==> src/rtl/mips_cpu_mem_ctrl.sv <==
// mips_cpu_mem_ctrl: bridges a single-outstanding CPU load/store request onto
// an Avalon-MM master. It handles byte/half/word lane steering, extends load
// data, and aborts a transfer after WAIT_LIMIT consecutive waitrequest cycles.
//
// Ports
//   clk, reset          : clock, asynchronous active-low reset
//   req_*               : CPU request (valid/write/size/signed/addr/wdata)
//   req_ready           : high in IDLE; a request is taken on that edge
//   resp_valid          : one-cycle completion pulse
//   resp_rdata/resp_err : result, held until the next response
//   mem_address, memread, memwrite, byteenable, memwritedata,
//   waitrequest, memreaddata : Avalon-MM master side
module mips_cpu_mem_ctrl #(
  parameter int WAIT_LIMIT = 255
) (
  input  logic        clk,
  input  logic        reset,
  input  logic        req_valid,
  input  logic        req_write,
  input  logic [1:0]  req_size,
  input  logic        req_signed,
  input  logic [31:0] req_addr,
  input  logic [31:0] req_wdata,
  output logic        req_ready,
  output logic        resp_valid,
  output logic [31:0] resp_rdata,
  output logic        resp_err,
  output logic [31:0] mem_address,
  output logic        memread,
  output logic        memwrite,
  output logic [3:0]  byteenable,
  output logic [31:0] memwritedata,
  input  logic        waitrequest,
  input  logic [31:0] memreaddata
);

  localparam int CW = (WAIT_LIMIT < 2) ? 1 : $clog2(WAIT_LIMIT + 1);
  localparam logic [CW-1:0] LIM_M1 = CW'(WAIT_LIMIT - 1);

  typedef enum logic [1:0] {IDLE, BUS, RESP} state_t;

  typedef struct packed {
    logic        write;
    logic [1:0]  size;
    logic        sgn;
    logic [31:0] addr;
    logic [31:0] wdata;
  } req_t;

  state_t      state, state_nxt;
  req_t        req_q;
  logic [CW-1:0] wait_cnt;
  logic [31:0] rdata_q;
  logic        err_q;

  logic        bad_req;
  logic        timeout;
  logic        bus_on;
  logic [3:0]  be_w;
  logic [31:0] wd_w;
  logic [7:0]  rd_byte;
  logic [15:0] rd_half;
  logic [31:0] ld_data;

  // Misalignment / reserved-size check on the live request, so a bad request
  // skips the bus entirely.
  always_comb begin
    bad_req = 1'b0;
    unique case (req_size)
      2'b00:   bad_req = 1'b0;
      2'b01:   bad_req = req_addr[0];
      2'b10:   bad_req = |req_addr[1:0];
      default: bad_req = 1'b1;
    endcase
  end

  // Abort on the WAIT_LIMIT-th consecutive stalled cycle.
  assign timeout = (state == BUS) && waitrequest && (wait_cnt == LIM_M1);

  always_ff @(posedge clk or negedge reset) begin
    if (!reset) state <= IDLE;
    else        state <= state_nxt;
  end

  always_comb begin
    state_nxt = state;
    unique case (state)
      IDLE: if (req_valid) state_nxt = bad_req ? RESP : BUS;
      BUS:  if (!waitrequest || timeout) state_nxt = RESP;
      RESP: state_nxt = IDLE;
      default: state_nxt = IDLE;
    endcase
  end

  // Lane steering from the registered request.
  always_comb begin
    be_w = 4'b0000;
    wd_w = req_q.wdata;
    unique case (req_q.size)
      2'b00: begin
        be_w = 4'b0001 << req_q.addr[1:0];
        wd_w = {4{req_q.wdata[7:0]}};
      end
      2'b01: begin
        be_w = req_q.addr[1] ? 4'b1100 : 4'b0011;
        wd_w = {2{req_q.wdata[15:0]}};
      end
      2'b10: begin
        be_w = 4'b1111;
        wd_w = req_q.wdata;
      end
      default: begin
        be_w = 4'b0000;
        wd_w = req_q.wdata;
      end
    endcase
  end

  // Load extraction and extension.
  always_comb begin
    rd_byte = memreaddata[{req_q.addr[1:0], 3'b000} +: 8];
    rd_half = req_q.addr[1] ? memreaddata[31:16] : memreaddata[15:0];
    ld_data = memreaddata;
    unique case (req_q.size)
      2'b00:   ld_data = {{24{req_q.sgn & rd_byte[7]}}, rd_byte};
      2'b01:   ld_data = {{16{req_q.sgn & rd_half[15]}}, rd_half};
      default: ld_data = memreaddata;
    endcase
  end

  always_ff @(posedge clk or negedge reset) begin
    if (!reset) begin
      req_q    <= '0;
      wait_cnt <= '0;
      rdata_q  <= '0;
      err_q    <= 1'b0;
    end else begin
      unique case (state)
        IDLE: if (req_valid) begin
          req_q    <= '{write: req_write, size: req_size, sgn: req_signed,
                        addr: req_addr, wdata: req_wdata};
          wait_cnt <= '0;
          if (bad_req) begin
            rdata_q <= '0;
            err_q   <= 1'b1;
          end
        end
        BUS: begin
          if (!waitrequest) begin
            rdata_q <= req_q.write ? 32'h0 : ld_data;
            err_q   <= 1'b0;
          end else if (timeout) begin
            rdata_q <= '0;
            err_q   <= 1'b1;
          end else begin
            wait_cnt <= wait_cnt + CW'(1);
          end
        end
        default: ;
      endcase
    end
  end

  assign bus_on       = (state == BUS);
  assign req_ready    = (state == IDLE);
  assign resp_valid   = (state == RESP);
  assign resp_rdata   = rdata_q;
  assign resp_err     = err_q;
  assign mem_address  = {req_q.addr[31:2], 2'b00};
  assign memread      = bus_on & ~req_q.write;
  assign memwrite     = bus_on &  req_q.write;
  assign byteenable   = bus_on ? be_w : 4'b0000;
  assign memwritedata = wd_w;

endmodule

==> config.mk <==
export PLATFORM = ihp-sg13g2
export DESIGN_NAME = mips_cpu_mem_ctrl
export DESIGN_NICKNAME = d
export VERILOG_FILES = /design/src/rtl/mips_cpu_mem_ctrl.sv
export SDC_FILE = /design/constraint.sdc
export NUM_CORES = 1
export LEC_CHECK = 0
export ABC_CLOCK_PERIOD_IN_PS = 1500
export BUFFER_PORTS_ARGS = -buffer_cell sg13g2_buf_2
export CORE_UTILIZATION = 25
export DETAILED_ROUTE_END_ITERATION = 8
export PLACE_DENSITY = 0.46
export SKIP_LAST_GASP = 1
export SLEW_MARGIN = 40
export SYNTH_ARGS = -nofsm -noshare
export SYNTH_HDL_FRONTEND = slang
export SYNTH_SLANG_ARGS = --single-unit
==> constraint.sdc <==
create_clock -name clk -period 1.5 [get_ports clk]
set_input_delay 0.3 -clock clk [delete_from_list [all_inputs] [get_ports clk]]
set_output_delay 0.3 -clock clk [all_outputs]
set_load 0.02 [all_outputs]
==> reports/results.txt, run 1 <==
Number of global-route vias before repair: 4,866
Ys Warns: 1
Final TNS setup: 0 ps
CTS tree: done
Sink Count: 111
Fmax: 715.0 MHz
Critical path, cell by cell: buf_4 -> buf_2 -> mux2_1 -> buf_2
CP max FO: 8
Top cell type by total area after synthesis: dfrbpq_1
Detail Placement HPWL: 20.99 mm
Clk_skew: 4.291 ps
Maxcap violations: 0
Worst skew pair latency: 300 ps
Worst IR Drop VDD: 7.528 mV
Rows: 52
Final number of setup-violating endpoints: 0
H-tree lvl count: 4
DR iter-0 viols: 208
Post-place setup slack: 174.9 ps
Port bufs: 206
Layout Nets: 836
Final worst slack: 101.4 ps
Crit path arrival time: 1100 ps
GPL Wtd Cong: 0.5549
Flops & latches, synth: 111
Largest net degree at the start of global routing: 17
Reg2Reg Setup Slack: 210 ps
Mapped Cells: 519
GRT Total Usage: 0.06088
Critical path startpoint category: flip-flop
Fin. Hold Viols: 0
Fill cells: 2,595
Router iterations before antenna repair: 5
Worst Path Buf+Inv: 3
Metal2 wire length: 14.00 mm
Worst rel slew slack: 0.8748
CP Capture Type: output pin
Starting Density: 0.2551
GRT overflow: 0
Max-fanout violation count: 1
Synth Cell Area: 0.01001 mm²
DRC violations left: 0
Reg area: 0.005445 mm²
# diodes: 0
CTS Hold Bufs: 0
Ports: 209
Period utilization: 0.9324
Most common cell on crit path: buf_2
Outcome: finished with violations
Multi-input logic area: 0.003796 mm²
CP max stage delay: 230 ps
Core Area: 0.03925 mm²
DIE WIDTH: 235.1 µm
WL Metal4: 371 µm
Power per cell area: 863.7 mW/mm²
First-pass GRT wire length: 37.22 mm
Vias per inst: 5.874
TAP cells: 0
Synth-to-Final Area Change: 25.68%
Seq/Total Area, Yosys: 0.5432
Antenna-violating nets left: 0
Die Y: 235.1 µm
Leakage: 1740 nW
Maximum clock path buffer count: 2
Syn Area/Cell: 19.29 µm²
Final min period: 1399 ps
Synth top area cells: dfrbpq_1, mux2_1, a21o_1, a21oi_1, buf_1
Synth top area share: 0.5432
Failing checks: fanout limit
Wire length per cell: 35.15 µm
Power, Total: 0.01087 W
Dominant synthesized flop cell: dfrbpq_1
Kind of critical path: flip-flop to output pin
Final Util: 0.3206
Fraction of layout cells with a size suffix above 1: 0.3598
Post-synth cell types: 34
Initial antenna violation count: 0
Worst path required time: 1200 ps
Die area: 0.05528 mm²
Num CTS Buffers: 17
Top sig layer: Metal4
Hold slack: 173.3 ps
Clock transition at path regs: 30 ps
HP Class: primary input to flip-flop
Slowest cell on the critical path: dfrbpq_2
Total number of vias: 4,294
Clock Tree Root: buf_8
Crit path max-delay family: buffers and inverters
Worst slew pin tran: 313.9 ps
Slew Limit Fails: 0
Most frequent cells after synthesis: dfrbpq_1, mux2_1, buf_1, a21oi_1, o21ai_1
Post-Route WL: 25.69 mm
Most common cell in the netlist: dfrbpq_1
Unrepaired setup endpoints after global routing: true
Metal3 WL: 11.32 mm
==> where the power goes <==
part	internal (W)	switching, W
Sequential	0.00504	0.000363
Clock	0.00160	0.000864
Combinational	0.00141	0.00158
Total	0.00806	0.00281
==> state kept, by name (all words and copies together) (netlist names) <==
register	count
req_q	38
resp_rdata	32
mem_address	30
wait_cnt	8
state	2
resp_err	1
==> per-layer routing <==
layer | track usage | vias up
Metal1 | - | 2276
Metal2 | 0.1497 | 1977
Metal3 | 0.09832 | 41
Metal4 | 0.0004724 | 0
Metal5 | 0 | -
==> cells in the final DEF, fill, tap and decap left out, drive strengths merged, types with 4 or more instances in the layout <==
master	count
inv	24
nand3	7
buf	285
nand4	4
nor2	13
nor2b	25
nand2b	5
mux2	83
dfrbpq	111
a21o	33
a21oi	47
and2	5
a22oi	17
nand2	21
o21ai	34
==> logic make-up after synthesis <==
group,count (synthesis),share of synthesized area
compound gates,133,0.1382
flops,111,0.5432
buf+inv,98,0.07920
simple gates,87,0.07721
mux,84,0.1542
xor+xnor,5,0.007249
other cells,1,0.0007249
==> stage by stage <==
step,instances,area (µm²)
2_1_floorplan,520,10020
3_3_place_gp,711,11750
3_5_place_dp,711,11750
4_1_cts,730,12540
5_1_grt,731,12580
6_report,731,12580
==> final cells by class <==
cell class                      count  area share
Timing Repair Buffer              268      0.1935
Clock buffer                       17     0.05955
Inverter                           23     0.01096
Multi-Input combinational cell    309      0.3017
Tie cell                            2    0.001154
Sequential cell                   111      0.4327
Clock inverter                      1   0.0004326
==> worst paths after layout <==
path,from,cells past startpoint,endpoint
worst min-delay path,req_addr[1],3,req_q[33]
worst max register to register,wait_cnt[4],6,resp_rdata[4]
min in group asynchronous,reset,1,resp_rdata[20]
max in group asynchronous,reset,3,resp_rdata[7]
worst max-delay path,req_q[66],4,memwritedata[22]
worst min register to register,resp_rdata[28],2,resp_rdata[28]
==> timing repair <==
| item | CTS | global route |
|---|---|---|
| endpoints found under the setup margin | 27 | 15 |
| pin swaps | 0 | 1 |
| gates resized for setup | 10 | 10 |
| setup buffers | 1 | 1 |
| cloned | 0 | 0 |
==> worst reg2reg max path: stages, from the launching register on <==
cell	delay, ps
dfrbpq_1	210
and4_1	190
nand4_1	210
a21oi_2	120
a21oi_2	120
buf_1	190
a21o_1	140
Note: power is estimated with default switching activity, not from simulation.
==> run 2: changes to the inputs <==
--- a/config.mk
+++ b/config.mk
@@ -5,7 +5,7 @@
 export SDC_FILE = /design/constraint.sdc
 export NUM_CORES = 1
 export LEC_CHECK = 0
-export ABC_CLOCK_PERIOD_IN_PS = 1500
+export ABC_CLOCK_PERIOD_IN_PS = 1300
 export BUFFER_PORTS_ARGS = -buffer_cell sg13g2_buf_2
 export CORE_UTILIZATION = 25
 export DETAILED_ROUTE_END_ITERATION = 8
==> constraint.sdc (replaced) <==
create_clock -name clk -period 1.3 [get_ports clk]
set_input_delay 0.26 -clock clk [delete_from_list [all_inputs] [get_ports clk]]
set_output_delay 0.26 -clock clk [all_outputs]
set_load 0.02 [all_outputs]
==> run 2 against run 1 <==
  * The flow finishes with violations (fanout limit, setup timing)
  * Worst setup slack worse by 120 ps
  * Core utilization up 1.9 points
  * Total power up 21%
==> reports/results.txt, run 2 (synthesis gave the netlist of run 1 again) <==
Outcome: finished with violations
Failing checks: fanout limit, setup timing
CTS Hold Bufs: 0 (unchanged)
Reg area: 0.005450 mm² (+0.10%)
GRT overflow: 0 (unchanged)
Worst skew pair latency: 300 ps (about the same)
Worst path required time: 1040 ps (-160 ps)
Wire length per cell: 34.33 µm (-2.3%)
Largest net degree at the start of global routing: 17 (unchanged)
Final min period: 1323 ps
Ports: 209 (unchanged)
Largest Register: req_q
Max-fanout violation count: 1 (unchanged)
Slew Limit Fails: 0 (unchanged)
Fraction of layout cells with a size suffix above 1: 0.3849 (+0.02514)
Clk_skew: 3.774 ps (-0.5171 ps)
Worst IR Drop VDD: 9.739 mV (+29%)
HP Class: primary input to flip-flop
Reg2Reg Setup Slack: 80 ps (-130 ps)
TAP cells: 0 (unchanged)
Combinational share of power: 0.311 (+0.035)
Layout Nets: 861 (+3.0%)
Placed cell count: 721 (+1.4%)
Final worst slack: -22.63 ps (-124.1 ps)
# diodes: 0 (unchanged)
Most common cell on crit path: buf_8
CP Capture Type: output pin
DRC violations left: 0 (unchanged)
Critical path, cell by cell: buf_8 -> nand2b_2 -> a21o_1 -> nor2b_2 -> buf_8
Multi-input logic area: 0.003825 mm² (+0.76%)
Period utilization: 1.017
Maximum clock path buffer count: 2 (unchanged)
DIE WIDTH: 235.1 µm (unchanged)
Maxcap violations: 0 (unchanged)
Power, Total: 0.01315 W (+21%)
First-pass GRT wire length: 37.66 mm (+1.2%)
Sw Share: 0.2552 (-0.003484)
Crit path arrival time: 1060 ps (-40 ps)
CP max FO: 5 (-3)
Total number of vias: 4,399 (+2.4%)
Fill cells: 2,538 (-2.2%)
Kind of critical path: flip-flop to output pin
Worst rel slew slack: 0.8672 (-0.007611)
Initial antenna violation count: 0 (unchanged)
Clock Tree Root: buf_8
Leakage: 1717 nW (-1.3%)
Sequential power share: 0.472 (-0.025)
Largest register FFs: 38 (unchanged)
Die area: 0.05528 mm² (unchanged)
Die Y: 235.1 µm (unchanged)
Power Internal: 0.009793 W (+22%)
Net Sw Power: 0.003356 W (+19%)
Antenna-violating nets left: 0 (unchanged)
Placed inst area: 0.01189 mm² (+1.1%)
Number of global-route vias before repair: 4,912 (+0.95%)
Post-Route WL: 25.95 mm (+1.0%)
GPL Wtd Cong: 0.5512 (-0.67%)
CTS tree: done
Sink Count: 111 (unchanged)
Most common cell after layout, fill and taps aside: buf_2
Core Area: 0.03925 mm² (unchanged)
CP max stage delay: 220 ps (about the same)
Vias per inst: 5.819 (-0.94%)
Worst slew pin tran: 333.0 ps (+19.08 ps)
R2R depth: 6 (unchanged)
Rows: 52 (unchanged)
Unrepaired setup endpoints after global routing: true
Final number of setup-violating endpoints: 2 (+2)
Detail Placement HPWL: 21.29 mm (+1.4%)
Fmax: 756.1 MHz
DR iter-0 viols: 173 (-17%)
Clock transition at path regs: 30 ps (about the same)
Critical path startpoint category: flip-flop
Min-Delay Path Depth: 3 (unchanged)
Fin. Hold Viols: 0 (unchanged)
Synth-to-Final Area Change: 32.97%
Router iterations before antenna repair: 4 (-1)
Commonest cells after routing, fill and taps aside: buf_2, dfrbpq_1, mux2_1
Power per cell area: 987.8 mW/mm² (+14%)
Final instance area: 0.01331 mm² (+5.8%)
H-tree lvl count: 4 (unchanged)
Num CTS Buffers: 17 (unchanged)
Starting Density: 0.2551 (unchanged)
Port bufs: 206 (unchanged)
GRT Total Usage: 0.06103 (+0.0001570)
Finished Layout Cells: 756 (+3.4%)
Clock power share: 0.216 (-0.011)
Slowest cell on the critical path: dfrbpq_2
[run 2: metal layers]
layer	global-route usage	routed length, µm	part of all wire	vias up
Metal1	-	-	-	2321
Metal2	0.1522	14240	0.55	2022
Metal5	0	0	0	-
Metal3	0.09727	11290	0.44	56
Metal4	0	420	0.016	0
[run 2: layout make-up]
cell class              count  share of cell area
repair buffers            293              0.2348
flip-flops and latches    111              0.4094
multi-input cells         309              0.2873
inverters                  23             0.01063
clock buffers              17             0.05629
clock inverters             1           0.0004089
tie cells                   2            0.001090
[run 2: what timing repair did]
item | CTS | global route
pin swaps | 6 | 11
setup endpoints to repair | 26 | 52
gates resized for setup | 46 | 20
setup buffers | 11 | 6
[run 2: worst paths after layout]
kind,from,end
max,req_q[65],byteenable[0]
min,req_size[1],req_q[66]
min in group asynchronous,reset,resp_rdata[17]
max in group asynchronous,reset,req_q[21]
min reg2reg,resp_rdata[17],resp_rdata[17]
max reg2reg,wait_cnt[4],resp_rdata[9]
[run 2: power groups by stage]
| stage | sequential, W | combinational (W) | clock [W] |
|---|---|---|---|
| finish | 0.00621 | 0.00409 | 0.00284 |
| global route | 0.00630 | 0.00439 | 0.00305 |
| CTS | 0.00622 | 0.00395 | 0.00293 |
| detailed placement | 0.00625 | 0.00356 | 0 |
| global placement | 0.00623 | 0.00355 | 0 |
| floorplan | 0.00621 | 0.00221 | 0 |
[run 2: stage by stage]
stage	setup TNS [ps]	util	hold slack [ps]	worst slack (ps)
6_report	-25.69	0.3392	142.5	-22.63
5_1_grt	-1679	0.3392	113.4	-107.0
4_1_cts	-558.1	0.3329	119.6	-58.09
3_5_place_dp	0	0.3028	290.0	40.64
3_3_place_gp	0	0.3028	290.7	75.81
2_1_floorplan	0	-	282.4	187.5
[run 2: critical path: cells and delay by family (launching register included)]
kind            cells  cell delay [ps]
flops               1              220
buf+inv             2              200
compound gates      1              120
simple gates        2              230
==> run 3: changes to the inputs <==
--- a/config.mk
+++ b/config.mk
@@ -5,6 +5,7 @@
 export SDC_FILE = /design/constraint.sdc
 export NUM_CORES = 1
 export LEC_CHECK = 0
+export ABC_AREA = 1
 export ABC_CLOCK_PERIOD_IN_PS = 1300
 export BUFFER_PORTS_ARGS = -buffer_cell sg13g2_buf_2
 export CORE_UTILIZATION = 25
==> constraint.sdc (replaced) <==
create_clock -name clk -period 1.3 [get_ports clk]
set_input_delay 0 -clock clk [delete_from_list [all_inputs] [get_ports clk]]
set_output_delay 0 -clock clk [all_outputs]
set_load 0.02 [all_outputs]
==> run 3 against run 2 <==
  * The flow finishes with violations (fanout limit)
  * Worst setup slack better by 130 ps
  * Maximum frequency is 11% higher
  * Die area is 2.8% higher
  * Global-route usage hardly changed
  * Clock power about the same
  * Critical path type unchanged
  * Largest cell class unchanged
==> reports/results.txt, run 3 <==
Outcome: finished with violations
Failing checks: fanout limit
Mapped Cells: 622 (+20%)
Maxcap violations: 0 (unchanged)
Worst slew pin tran: 254.9 ps (-78.04 ps)
Clock transition at path regs: 30 ps (about the same)
Ports: 209 (unchanged)
Flops & latches, synth: 111 (unchanged)
Slew Limit Fails: 0 (unchanged)
Largest net degree at the start of global routing: 17 (unchanged)
Crit Reg-Reg Startpoint: state[1]
Worst path required time: 1300 ps (+260 ps)
Reg2Reg Setup Slack: 140 ps (+60 ps)
Syn Area/Cell: 16.62 µm² (-14%)
DIE WIDTH: 238.4 µm (+1.4%)
Crit path arrival time: 1190 ps (+130 ps)
Beginning of the worst hold path: memreaddata[27]
Router iterations before antenna repair: 4 (unchanged)
CP Capture Type: output pin
Top cell type by total area after synthesis: dfrbpq_1
Rows: 53 (+1.9%)
Period utilization: 0.9156 (-0.1018)
Reg-to-Reg End: resp_rdata[16]
Most common cell on crit path: buf_2
Critical path, cell by cell: nor2_2 -> buf_2 -> buf_4 -> nand2_1 -> o21ai_1 -> buf_2
Final number of setup-violating endpoints: 0 (-2)
GRT Total Usage: 0.06114 (+0.0001034)
Min-Delay Path Depth: 5 (+2)
Synth top area cells: dfrbpq_1, nand2_1, mux2_1, buf_1, nand2_2
Commonest cells after routing, fill and taps aside: buf_2, nand2_1, dfrbpq_1
Final min period: 1190 ps (-132.3 ps)
Final Util: 0.3568 (+0.01758)
Die area: 0.05681 mm² (+2.8%)
HP Class: primary input to flip-flop
Finished Layout Cells: 943 (+25%)
Worst rel slew slack: 0.8983 (+0.03112)
Ys Warns: 1 (unchanged)
Power, Total: 0.01350 W (+2.7%)
Kind of critical path: flip-flop to output pin
Maximum clock path buffer count: 2 (unchanged)
Hold slack: 22.48 ps (-120.0 ps)
Starting Density: 0.2542 (-0.0009256)
Antenna-violating nets left: 0 (unchanged)
Fmax: 840.1 MHz (+11%)
TAP cells: 0 (unchanged)
# diodes: 0 (unchanged)
Sink Count: 111 (unchanged)
Clock Tree Root: buf_8
Largest Register: req_q
Hold Path End: resp_rdata[27]
GPL Wtd Cong: 0.5624 (+2.0%)
Power per cell area: 930.3 mW/mm² (-5.8%)
Most frequent cells after synthesis: nand2_1, dfrbpq_1, mux2_1, buf_1
Port bufs: 206 (unchanged)
Leakage: 1737 nW (+1.2%)
Placed cell count: 826 (+15%)
Post-Route WL: 26.25 mm (+1.2%)
Synth top area share: 0.5260 (-0.01717)
Detail Placement HPWL: 21.16 mm (-0.61%)
Core Area: 0.04068 mm² (+3.6%)
Layout Nets: 1,048 (+22%)
Worst IR Drop VDD: 10.32 mV (+6.0%)
Wire length per cell: 27.84 µm (-19%)
DRC violations left: 0 (unchanged)
Clk_skew: 4.027 ps (+0.2532 ps)
Num CTS Buffers: 17 (unchanged)
First-pass GRT wire length: 39.07 mm (+3.8%)
Worst skew pair latency: 300 ps (about the same)
Number of global-route vias before repair: 5,494 (+12%)
CTS tree: done
Most common cell in the netlist: nand2_1
Dominant synthesized flop cell: dfrbpq_1
Die Y: 238.4 µm (+1.4%)
Vias per inst: 5.206 (-11%)
GRT overflow: 0 (unchanged)
Max-fanout violation count: 1 (unchanged)
Total number of vias: 4,909 (+12%)
H-tree lvl count: 4 (unchanged)
Most common cell after layout, fill and taps aside: buf_2
Slowest cell on the critical path: dfrbpq_2
Largest register FFs: 38 (unchanged)
Seq/Total Area, Yosys: 0.5260 (-0.01717)
Synth Cell Area: 0.01034 mm² (+3.3%)
Fraction of layout cells with a size suffix above 1: 0.3128 (-0.07209)
DR iter-0 viols: 139 (-20%)
Critical path startpoint category: flip-flop
Unrepaired setup endpoints after global routing: true
CP max FO: 8 (+3)
CP max stage delay: 220 ps (about the same)
Initial antenna violation count: 0 (unchanged)
R2R depth: 10 (+4)
Synth-to-Final Area Change: 40.37%
Post-synth cell types: 28 (-18%)
Fin. Hold Viols: 0 (unchanged)
## run 3: changes by cell type after synthesis, sizes merged, moves of 4 or more
cell | before | now
nand2 | 21 | 198
a21o | 33 | 0
a21oi | 47 | 23
nand3 | 7 | 31
nor2 | 13 | 36
mux2 | 83 | 61
nor2b | 25 | 4
o21ai | 34 | 19
inv | 23 | 37
a22oi | 17 | 11
and2 | 5 | 1
## run 3: worst max path at each step
| stage | cells after the start | start | end | slack, ps |
|---|---|---|---|---|
| after floorplan | 6 | state[0] | mem_address[19] | 280 |
| after global placement | 6 | state[0] | wait_cnt[3] | 90 |
| after detailed placement | 7 | req_q[66] | resp_rdata[3] | 100 |
| after CTS | 4 | req_q[66] | memwritedata[22] | 0.6 |
| after global routing | 6 | req_q[66] | memwritedata[15] | -10 |
| final | 6 | req_q[66] | memwritedata[15] | 110 |
## run 3: metal layers
layer | track usage | wire [µm] | share of wire | up-vias
Metal1 | - | - | - | 2689
Metal2 | 0.1404 | 13520 | 0.52 | 2200
Metal3 | 0.1071 | 12600 | 0.48 | 20
Metal4 | 0 | 136 | 0.0052 | 0
Metal5 | 0 | 0 | 0 | -
## run 3: cell families (layout without fill, tap and decap cells)
group / Yosys count / count (layout) / synth area share
AO/OA/AOI/OAI: 53 / 53 / 0.04893
multiplexers: 61 / 61 / 0.1071
buffers and inverters: 111 / 431 / 0.09565
flip-flops: 111 / 111 / 0.5260
other: 1 / 2 / 0.0007020
AND/OR/NAND/NOR: 285 / 285 / 0.2217
## run 3: final cells by class
cell class / count / area (µm²)
Tie cell: 2 / 14.52
Sequential cell: 111 / 5441
Timing Repair Buffer: 376 / 4159
Inverter: 37 / 228.6
Clock inverter: 1 / 5.443
Multi-Input combinational cell: 399 / 3914
Clock buffer: 17 / 749.3
Fill cell: 2649 / 26170
## run 3: critical path, delay by kind of cell, from the launching register on
kind                   cells  cell delay [ps]
and+or+nand+nor            2              200
buffers and inverters      3              420
DFF                        1              220
AOI/OAI and AO/OA          1               60
## run 3: what timing repair did
item | 4_1_cts | 5_1_grt
setup buffers | 1 | 3
hold endpoints to repair | 92 | 0
gates cloned | 0 | 0
setup endpoints to repair | 19 | 26
pin swaps | 1 | 2
gates resized for setup | 6 | 7
hold buffers | 95 | 0
## run 3: per-stage QoR
step	TNS (ps)	area, µm²	setup slack [ps]
5_1_grt	-41.55	14510	-14.29
6_report	0	14510	109.7
2_1_floorplan	0	10350	276.7
4_1_cts	0	14460	0.6181
3_3_place_gp	0	12140	92.75
3_5_place_dp	0	12140	96.38
## run 3: power breakdown
| group | internal [W] | total (W) | switching (W) |
|---|---|---|---|
| Clock | 0.00184 | 0.00283 | 0.000988 |
| Sequential | 0.00599 | 0.00641 | 0.000411 |
| Combinational | 0.00193 | 0.00426 | 0.00233 |
